File: src/rtl/unary_add_pkg.sv
// Shared types and helpers for the N-input unary adder.
// popcount accepts up to POP_MAX_IN lanes; callers zero-extend narrower vectors.
package unary_add_pkg;

  localparam int unsigned POP_MAX_IN = 64;

  typedef enum logic [1:0] {
    IDLE  = 2'd0,
    ACCUM = 2'd1,
    EMIT  = 2'd2
  } state_t;

  function automatic int unsigned popcount(input logic [POP_MAX_IN-1:0] v);
    int unsigned n;
    n = 0;
    for (int unsigned i = 0; i < POP_MAX_IN; i++) begin
      n += 32'(v[i]);
    end
    return n;
  endfunction

  // Sum clamped to ceil; 32-bit arithmetic leaves headroom so nothing wraps.
  function automatic int unsigned sat_add(input int unsigned a, input int unsigned b,
                                          input int unsigned ceil);
    return ((a + b) > ceil) ? ceil : (a + b);
  endfunction

endpackage

File: src/rtl/unary_emitter.sv
// Serialises a saturated count as a fixed OUT_MAX-cycle unary frame.
// Owns the emit counter and the dout/busy/done outputs.
module unary_emitter #(
  parameter int unsigned OUT_MAX = 26,
  parameter int unsigned CNT_W   = 5
) (
  input  logic             clk,
  input  logic             rst,
  input  logic             en,
  input  logic             start,
  input  logic [CNT_W-1:0] acc,
  output logic             dout,
  output logic             busy,
  output logic             done,
  output logic             last_c
);

  logic [CNT_W-1:0] emit_cnt;
  logic             done_q;

  // Counter has passed the last bit: this enabled edge closes the frame.
  assign last_c = busy && (emit_cnt == CNT_W'(OUT_MAX));
  assign done   = done_q & en;

  always_ff @(posedge clk) begin
    if (rst) begin
      emit_cnt <= '0;
      dout     <= 1'b0;
      busy     <= 1'b0;
      done_q   <= 1'b0;
    end else if (en) begin
      done_q <= 1'b0;
      if (start) begin
        busy     <= 1'b1;
        emit_cnt <= '0;
        dout     <= 1'b0;
      end else if (busy) begin
        if (last_c) begin
          busy     <= 1'b0;
          done_q   <= 1'b1;
          dout     <= 1'b0;
          emit_cnt <= '0;
        end else begin
          dout     <= (emit_cnt < acc);
          emit_cnt <= emit_cnt + CNT_W'(1);
        end
      end
    end
  end

endmodule

File: src/rtl/unary_add_n.sv
// NUM_IN-lane unary adder: accumulate serial unary lanes, then emit the saturated
// sum as one unary frame. Define UNARY_ADD_CNT_OUT_EN to also expose the binary sum.
module unary_add_n
  import unary_add_pkg::*;
#(
  parameter  int unsigned NUM_IN  = 2,
  parameter  int unsigned OUT_MAX = 26,
  localparam int unsigned CNT_W   = $clog2(OUT_MAX + 1),
  localparam int unsigned POP_W   = $clog2(NUM_IN + 1)
) (
  input  logic              clk,
  input  logic              rst,
  input  logic              en,
  input  logic [NUM_IN-1:0] din,
  input  logic              read_or_write,
  output logic              dout,
  output logic              C,
  output logic              busy,
  output logic              done
`ifdef UNARY_ADD_CNT_OUT_EN
  ,
  output logic [CNT_W-1:0]  cnt_o,
  output logic              cnt_valid
`endif
);

  state_t           state_q, state_d;
  logic [CNT_W-1:0] acc_q, acc_d;
  logic             c_q, c_d;
  logic             start_c;
  logic             last_c;
  logic [POP_W-1:0] pop_c;
  int unsigned      sum_c;
  logic             ovf_c;
  logic [CNT_W-1:0] acc_sat_c;

  assign pop_c     = POP_W'(popcount(POP_MAX_IN'(din)));
  assign sum_c     = 32'(acc_q) + 32'(pop_c);
  assign ovf_c     = sum_c > OUT_MAX;
  assign acc_sat_c = CNT_W'(sat_add(32'(acc_q), 32'(pop_c), OUT_MAX));
  assign C         = c_q;

  always_ff @(posedge clk) begin
    if (rst) begin
      state_q <= IDLE;
      acc_q   <= '0;
      c_q     <= 1'b0;
    end else begin
      state_q <= state_d;
      acc_q   <= acc_d;
      c_q     <= c_d;
    end
  end

  // acc is always zero in IDLE, so the IDLE->ACCUM step reuses the accumulate path.
  always_comb begin
    state_d = state_q;
    acc_d   = acc_q;
    c_d     = c_q;
    start_c = 1'b0;
    if (en) begin
      case (state_q)
        IDLE: begin
          if (read_or_write) begin
            state_d = EMIT;
            acc_d   = '0;
            c_d     = 1'b0;
            start_c = 1'b1;
          end else begin
            state_d = ACCUM;
            acc_d   = acc_sat_c;
            c_d     = ovf_c;
          end
        end
        ACCUM: begin
          if (read_or_write) begin
            state_d = EMIT;
            start_c = 1'b1;
          end else begin
            acc_d = acc_sat_c;
            c_d   = c_q | ovf_c;
          end
        end
        EMIT: begin
          if (last_c) begin
            state_d = IDLE;
            acc_d   = '0;
          end
        end
        default: state_d = IDLE;
      endcase
    end
  end

  unary_emitter #(
    .OUT_MAX (OUT_MAX),
    .CNT_W   (CNT_W)
  ) u_emitter (
    .clk    (clk),
    .rst    (rst),
    .en     (en),
    .start  (start_c),
    .acc    (acc_q),
    .dout   (dout),
    .busy   (busy),
    .done   (done),
    .last_c (last_c)
  );

`ifdef UNARY_ADD_CNT_OUT_EN
  // Binary sum snapshot taken as an accumulated frame starts emitting.
  always_ff @(posedge clk) begin
    if (rst) begin
      cnt_o     <= '0;
      cnt_valid <= 1'b0;
    end else if (en) begin
      cnt_valid <= start_c && (state_q == ACCUM);
      if (start_c && (state_q == ACCUM)) begin
        cnt_o <= acc_q;
      end
    end
  end
`endif

endmodule

File: config.mk
export PLATFORM = ihp-sg13g2
export DESIGN_NAME = unary_add_n
export DESIGN_NICKNAME = d
export VERILOG_FILES = /design/src/rtl/unary_add_pkg.sv /design/src/rtl/unary_emitter.sv /design/src/rtl/unary_add_n.sv
export SDC_FILE = /design/constraint.sdc
export NUM_CORES = 1
export LEC_CHECK = 0
export BUFFER_PORTS_ARGS = -buffer_cell sg13g2_buf_4
export CAP_MARGIN = 0
export CORE_MARGIN = 20
export CORE_UTILIZATION = 45
export DETAILED_ROUTE_END_ITERATION = 16
export GPL_ROUTABILITY_DRIVEN = 0
export HOLD_SLACK_MARGIN = 0.08
export PLACE_DENSITY = 0.62
export RECOVER_POWER = 100
export SLEW_MARGIN = 20
export SYNTH_ARGS = -nofsm -noshare
export SYNTH_HDL_FRONTEND = slang
export SYNTH_SLANG_ARGS = --single-unit
File: constraint.sdc
create_clock -name clk -period 2.25 [get_ports clk]
set_input_delay 0.5625 -clock clk [delete_from_list [all_inputs] [get_ports clk]]
set_output_delay 0.5625 -clock clk [all_outputs]
set_load 0.02 [all_outputs]
==> results of run 1 <==
## metrics by stage
stage	hold WS (ps)	utilization [%]	power [mW]
4_1_cts	312	58.2	0.548
6_report	303	57.2	0.546
3_3_place_gp	284	56.9	0.443
2_1_floorplan	278	-	0.428
5_1_grt	321	57.2	0.568
3_5_place_dp	300	56.9	0.443
## critical path: cells and delay by family
kind          cells  cell delay [ps]
simple gates      1               80
buf+inv           2              290
## per-layer routing
layer,track usage (%),up-vias,share of wire [%]
Metal1,-,488,-
Metal2,10.8,394,50
Metal3,7.42,16,49
Metal4,0,0,1.2
Metal5,0,-,0
## where the power goes
group | internal, mW | total, mW | switching, mW
logic | 0.0151 | 0.0408 | 0.0257
clock network | 0.0439 | 0.109 | 0.0653
registers | 0.390 | 0.395 | 0.00502
## worst paths after layout
path / startpoint / endpoint / slack, ps / depth (start not counted)
worst max register to register: u_emitter.emit_cnt[1] / acc_q[4] / 1170 / 5
worst min-delay path: u_emitter.dout / u_emitter.dout / 300 / 2
worst max-delay path: en / done / 750 / 3
worst min register to register: u_emitter.dout / u_emitter.dout / 300 / 2
## registers in the layout, summed over array words and instances (netlist names)
| signal | flops |
|---|---|
| C | 1 |
| acc_q | 5 |
| state_q | 2 |
| u_emitter.busy | 1 |
| u_emitter.done_q | 1 |
| u_emitter.dout | 1 |
| u_emitter.emit_cnt | 5 |
## cell families after synthesis
group                  after synthesis  share of synthesized area, %
other                                1                         0.405
buffers and inverters               13                          4.25
flip-flops                          16                          43.7
AO/OA/AOI/OAI                       37                          20.6
XOR/XNOR                             4                          3.24
AND/OR/NAND/NOR                     55                          27.7
## cell type report
cell class                 count  area [um2]
inverter                      11        59.9
timing repair buffer          11         116
sequential                    16         784
multi-input combinational     96         916
clock buffer                   5        45.4
fill                         204        1530
tie                           16         116
## cell usage in the layout, fill, tap and decap left out
cell type and instances:
or3_2 1, nor4_1 1, a22oi_1 3, or2_1 1, nand4_1 1, nor2b_1 2
dlygate4sd2_1 1, buf_1 6, and2_1 3, a21o_1 2, nand3_1 6, nor4_2 1
tiehi 16, nand2b_2 2, nor3_1 4, a21oi_1 16, o21ai_1 12, a221oi_1 4
inv_1 11, nand2b_1 5, buf_4 4, buf_2 5, xor2_1 2, nor2_1 16
nand2_2 2, dfrbpq_1 16, nand2_1 10, xnor2_1 2
==> results.cfg, run 1 <==
[clocking]
path_clk_slew_ps = 40
cts_tree = built
postCtsSetupRepairBufs = 0
post_cts_resized = 0
cts_hold_buffers = 0
cts_buffer_depth = 2
cts_made_buffers = 5
clock_sinks = 16
clk_latency_ps = 200
htree_levels = 2
cts-root-buf = buf_2

[placed_design]
place_ws_ps = 751
placed_cells = 150
port_buffers = 9
dpl_cell_area_um2 = 2030
dp_hpwl_um = 2310

[grt]
grt_max_degree = 9
grt_pass1_vias = 931
antenna_found_initial = 0
grt_use_total_pct = 4.45
grt_pass1_wl_um = 5120
overflow = 0

[synthesis]
synth_area_leaders = dfrbpq_1, a21oi_1, nor2_1
synth_commonest_cells = a21oi_1, dfrbpq_1, nor2_1, o21ai_1, inv_1
synth_top_flop_cell = dfrbpq_1
ys_seq_area_share_pct = 43.7
synthCells = 126
avgSynthCellArea_um2 = 14.2
synth-seq-cells = 16
netlist_area_um2 = 1790
synth_top_area_share_pct = 43.7
synth_top_area_cell = dfrbpq_1
yosysWarnings = 1
ys_types = 27

[die]
fp-row-count = 15
nWellTaps = 0
fp.dieH_um = 103
die_area_um2 = 10600
coreArea_um2 = 3570
io_pins = 10
die_w_um = 103
initial_core_util_pct = 50.3

[critical_path]
crit_type = input port to primary output
cp_max_fo = 2
worstPathRequired_ps = 1690
slowest_stage = dlygate4sd2_1
endpoint_kind = primary output
critPathLaunchType = input port
path_cells = dlygate4sd2_1 -> and2_1 -> buf_1
critPathMaxStageDelay_ps = 170
arrival_ps = 940

[route]
wl_per_cell_um = 19.6
vias = 898
drt-pass1-iter-count = 4
drc = 0
routed_wl_um = 3030
wl_metal2_um = 1520
postRouteAntennaNets = 0
metal4_length_um = 35
drt_iter0_markers = 72
wl_metal3_um = 1480
drt-vias-per-instance = 5.79

[final_layout]
diodes = 0
drive_gt1_share_pct = 9.68
design_area_um2 = 2040
syn_to_final_growth_pct = 13.7
finalNetCount = 163
stdcell_count = 155

[power_and_ir_drop]
max-vdd-ir-drop_v = 0.00178
leakage_nw = 102
pwr_density_cell_nw_per_um2 = 268

[sta]
fin_crit_ps = 1500
drv_fanout = 0
rsz0062_at_grt = no
setup_ws_ps = 750
worstMarginPinSlew_ps = 267
worst_clock_skew_ps = 10.5
slew-limit-headroom_pct = 89.4
setup_viol = 0
fmax_mhz = 667
finalHoldViolCount = 0
tns_ps = 0
min_period_over_period_pct = 66.7
drv_slew = 0

[flow_run]
cap_violations = 0

[status]
status = completed

[hold_path]
min_path_type = register to register
Note: power is estimated with default switching activity, not from simulation.
==> run 2, diff against run 1 <==
--- a/config.mk
+++ b/config.mk
@@ -12,7 +12,7 @@
 export DETAILED_ROUTE_END_ITERATION = 16
 export GPL_ROUTABILITY_DRIVEN = 0
 export HOLD_SLACK_MARGIN = 0.08
-export PLACE_DENSITY = 0.62
+export PLACE_DENSITY = 0.65
 export RECOVER_POWER = 100
 export SLEW_MARGIN = 20
 export SYNTH_ARGS = -nofsm -noshare
==> constraint.sdc (replaced) <==
create_clock -name clk -period 1.3 [get_ports clk]
set_input_delay 0.325 -clock clk [delete_from_list [all_inputs] [get_ports clk]]
set_output_delay 0.325 -clock clk [all_outputs]
set_load 0.02 [all_outputs]
==> run 2 against run 1 <==
- sequential share of layout area grew 0.14 points
- register-to-register slack got worse by 980 ps
- design area shrank 0.36%
- clock skew down 3.3 ps
- routed wire length grew 0.53%
- power rose by 72%
- final cell count is the same
- die area unchanged
- first-iteration DRC count is 43% lower
- sequential cell count unchanged
- clock power increased by 68%
- combinational power rose by 76%
- highest routed layer unchanged
==> results.cfg, run 2 (synthesis results as in run 1) <==
[power_and_ir_drop]
clockPowerShare_pct = 19.5
intPower_mw = 0.777
pwr_density_cell_nw_per_um2 = 463
p_switching_mw = 0.162
seqPwrFrac_pct = 72.9
max-vdd-ir-drop_v = 0.00299
combPwrFrac_pct = 7.6
leakage_nw = 99.9
sw_frac_of_total_pct = 17.2

[grt]
grt.metal2_usage_pct = 10.7
antenna_found_initial = 0
overflow = 0
grt_use_total_pct = 4.52
grt_max_degree = 9
metal3_usage_pct = 7.73
grt_busiest_layer = Metal2
grtUsagemetal4_pct = 0
grt_pass1_vias = 945
grt_pass1_wl_um = 5200

[hold_path]
min_path_cells = 2
min_to = u_emitter.done_q
hp-start = rst
min_path_type = input port to register

[sta]
drv_fanout = 0
worst_clock_skew_ps = 7.12
rsz0062_at_grt = no
drv_slew = 0
slew-limit-headroom_pct = 89.3
setup_viol = 0
whs_ps = 276
min_period_over_period_pct = 85.3
fmax_mhz = 902
fin_crit_ps = 1110
setup_ws_ps = 192
finalHoldViolCount = 0
worstMarginPinSlew_ps = 268
tns_ps = 0

[clocking]
cts_buffer_depth = 2
cts_hold_buffers = 0
path_clk_slew_ps = 50
cts_tree = built
clock_sinks = 16
clk_latency_ps = 190
cts_made_buffers = 5
cts-root-buf = buf_2
htree_levels = 2
post_cts_resized = 0
postCtsSetupRepairBufs = 0

[route]
drt-pass1-iter-count = 4
wl_per_cell_um = 19.7
drt-vias-per-instance = 5.85
postRouteAntennaNets = 0
drt_iter0_markers = 41
routed_wl_um = 3050
vias = 906
drc = 0

[critical_path]
critPathLaunchType = register
endpoint_kind = register
cp.buffers_inverters = 0
r2r_setup_slack_ps = 190
crit_type = register to register
ff2ff_path_depth = 5
cp_max_fo = 5
path_cells = nand2b_1 -> nor4_2 -> o21ai_1 -> or2_1 -> a221oi_1
reg2reg_from = u_emitter.emit_cnt[0]
critPathMaxStageDelay_ps = 220
slowest_stage = dfrbpq_1
cp_top_family = simple AND/OR/NAND/NOR gates
reg2reg_to = acc_q[4]
arrival_ps = 1160
worstPathRequired_ps = 1350

[placed_design]
dp_hpwl_um = 2420
dpl_cell_area_um2 = 2030
place_ws_ps = 166
port_buffers = 9
placed_cells = 150

[final_layout]
diodes = 0
mostFrequentLayoutCells = dfrbpq_1, tiehi, nor2_1, a21oi_1, o21ai_1
finalNetCount = 163
design_area_um2 = 2030
drive_gt1_share_pct = 9.68
reg_top3 = acc_q (5), u_emitter.emit_cnt (5), state_q (2)
syn_to_final_growth_pct = 13.3
stdcell_count = 155

[die]
die_area_um2 = 10600
fp-row-count = 15
initial_core_util_pct = 50.3
fp.dieH_um = 103
nWellTaps = 0
die_w_um = 103
io_pins = 10
coreArea_um2 = 3570

[flow_run]
cap_violations = 0

[status]
status = completed
==> run 2: cell types whose count changed in the layout (fill, tap and decap cells not counted), sizes merged <==
cell	change
dlygate4sd2	-1
buf	+1
==> run 2: final cells by class <==
cell class / count / area, um2
inverters: 11 / 59.9
clock buffers: 5 / 45.4
repair buffers: 11 / 109
flip-flops and latches: 16 / 784
tie cells: 16 / 116
fillers: 209 / 1530
multi-input cells: 96 / 916
==> run 2: worst max-delay path by stage <==
stage	from	end	slack [ps]	cells past startpoint
after floorplan	en	u_emitter.emit_cnt[4]	290	6
after global placement	din[0]	acc_q[4]	190	6
after detailed placement	din[0]	acc_q[4]	170	6
after CTS	u_emitter.emit_cnt[0]	acc_q[4]	220	5
after global routing	u_emitter.emit_cnt[0]	acc_q[4]	90	5
final	u_emitter.emit_cnt[0]	acc_q[4]	190	5
==> run 2: layer usage <==
metal | wire length (um) | vias up | share of wire, %
Metal5 | 0 | - | 0
Metal4 | 47 | 0 | 1.5
Metal1 | - | 490 | -
Metal2 | 1550 | 402 | 51
Metal3 | 1450 | 14 | 48
==> run 2: through the flow <==
step / power [mW] / utilization, %
2_1_floorplan: 0.741 / -
3_3_place_gp: 0.767 / 56.9
3_5_place_dp: 0.768 / 56.9
4_1_cts: 0.950 / 58.2
5_1_grt: 0.977 / 56.9
6_report: 0.939 / 56.9
==> run 2: power groups by stage <==
stage	registers (mW)	clock network [mW]	logic [mW]
global placement	0.694	0	0.0730
floorplan	0.693	0	0.0472
global route	0.684	0.212	0.0809
CTS	0.684	0.192	0.0739
detailed placement	0.694	0	0.0737
finish	0.684	0.183	0.0717
==> run 3, diff against run 2 <==
--- a/config.mk
+++ b/config.mk
@@ -6,12 +6,13 @@
 export NUM_CORES = 1
 export LEC_CHECK = 0
 export BUFFER_PORTS_ARGS = -buffer_cell sg13g2_buf_4
-export CAP_MARGIN = 0
+export CAP_MARGIN = 10
 export CORE_MARGIN = 20
 export CORE_UTILIZATION = 45
 export DETAILED_ROUTE_END_ITERATION = 16
 export GPL_ROUTABILITY_DRIVEN = 0
 export HOLD_SLACK_MARGIN = 0.08
+export MAX_ROUTING_LAYER = Metal4
 export PLACE_DENSITY = 0.65
 export RECOVER_POWER = 100
 export SLEW_MARGIN = 20
==> run 3 against run 2 <==
- hold slack lost 2.5 ps
- clock-buffer cell count is the same
- register-to-register slack is essentially flat
- setup slack gained 1.1 ps
- first-iteration DRC count grew 2.4%
- sequential cell count is the same
- routed wire length grew 0.59%
- die area is the same
- highest routed layer unchanged
==> results.cfg, run 3 (synthesis results as in run 1) <==
[sta]
whs_ps = 274
tns_ps = 0
worstMarginPinSlew_ps = 266
min_period_over_period_pct = 85.2
setup_ws_ps = 193
fin_crit_ps = 1110
drv_slew = 0
rsz0062_at_grt = no
worst_clock_skew_ps = 7.15
slew-limit-headroom_pct = 89.4
drv_fanout = 0
setup_viol = 0
finalHoldViolCount = 0
fmax_mhz = 903

[hold_path]
min_path_cells = 2
min_to = u_emitter.done_q
min_path_type = input port to register
hp-start = rst

[placed_design]
port_buffers = 9
placed_cells = 150
place_ws_ps = 166
dpl_cell_area_um2 = 2030
dp_hpwl_um = 2420

[clocking]
cts_hold_buffers = 0
cts_made_buffers = 5
post_cts_resized = 0
cts_tree = built
clk_latency_ps = 190
path_clk_slew_ps = 50
postCtsSetupRepairBufs = 0
cts_buffer_depth = 2
clock_sinks = 16
htree_levels = 2
cts-root-buf = buf_2

[route]
vias = 901
postRouteAntennaNets = 0
drc = 0
drt-vias-per-instance = 5.81
drt_iter0_markers = 42
routed_wl_um = 3070
wl_per_cell_um = 19.8
drt-pass1-iter-count = 4

[status]
status = completed

[critical_path]
cp_max_fo = 5
r2r_setup_slack_ps = 190
endpoint_kind = register
ff2ff_path_depth = 5
arrival_ps = 1160
critPathLaunchType = register
reg2reg_from = u_emitter.emit_cnt[0]
reg2reg_to = acc_q[4]
crit_type = register to register
worstPathRequired_ps = 1350

[final_layout]
stdcell_count = 155
drive_gt1_share_pct = 9.68
reg_top3 = acc_q (5), u_emitter.emit_cnt (5), state_q (2)
syn_to_final_growth_pct = 13.3
mostFrequentLayoutCells = dfrbpq_1, tiehi, nor2_1, a21oi_1, o21ai_1
design_area_um2 = 2030
finalNetCount = 163
fin_util_pct = 56.9
diodes = 0

[die]
die_area_um2 = 10600
initial_core_util_pct = 50.3
nWellTaps = 0
fp.dieH_um = 103
fp-row-count = 15
die_w_um = 103
coreArea_um2 = 3570
io_pins = 10

[flow_run]
cap_violations = 0

[grt]
metal3_usage_pct = 7.69
overflow = 0
antenna_found_initial = 0
grt_max_degree = 9
grt_use_total_pct = 6.33
grtUsagemetal4_pct = 0
grt_pass1_wl_um = 5230
grt_busiest_layer = Metal2
grt_pass1_vias = 941
grt.metal2_usage_pct = 10.8

[power_and_ir_drop]
p_total_mw = 0.941
pwr_density_cell_nw_per_um2 = 463
leakage_nw = 99.9
max-vdd-ir-drop_v = 0.00302
-- run 3: worst max path at each step --
stage / slack (ps) / end / startpoint
finish: 190 / acc_q[4] / u_emitter.emit_cnt[0]
global route: 90 / acc_q[4] / u_emitter.emit_cnt[0]
CTS: 220 / acc_q[4] / u_emitter.emit_cnt[0]
detailed placement: 170 / acc_q[4] / din[0]
global placement: 190 / acc_q[4] / din[0]
floorplan: 290 / u_emitter.emit_cnt[4] / en
-- run 3: final cells by class --
type | count | area, um2
Inverter | 11 | 59.9
Clock buffer | 5 | 45.4
Fill cell | 209 | 1530
Sequential cell | 16 | 784
Tie cell | 16 | 116
Multi-Input combinational cell | 96 | 916
Timing Repair Buffer | 11 | 109
-- run 3: power breakdown --
part	switching [mW]	total (mW)	internal, mW
Sequential	0.00862	0.684	0.676
Clock	0.109	0.185	0.0760
Combinational	0.0460	0.0715	0.0255
-- run 3: worst max-delay path, stage by stage, from the launching register on --
cell and delay (ps):
dfrbpq_1 220, nand2b_1 160, nor4_2 160, o21ai_1 170, or2_1 150, a221oi_1 110
-- run 3: per-layer routing --
metal,vias up,wire length [um]
Metal5,-,0
Metal4,0,36
Metal3,11,1450
Metal2,401,1580
Metal1,489,-
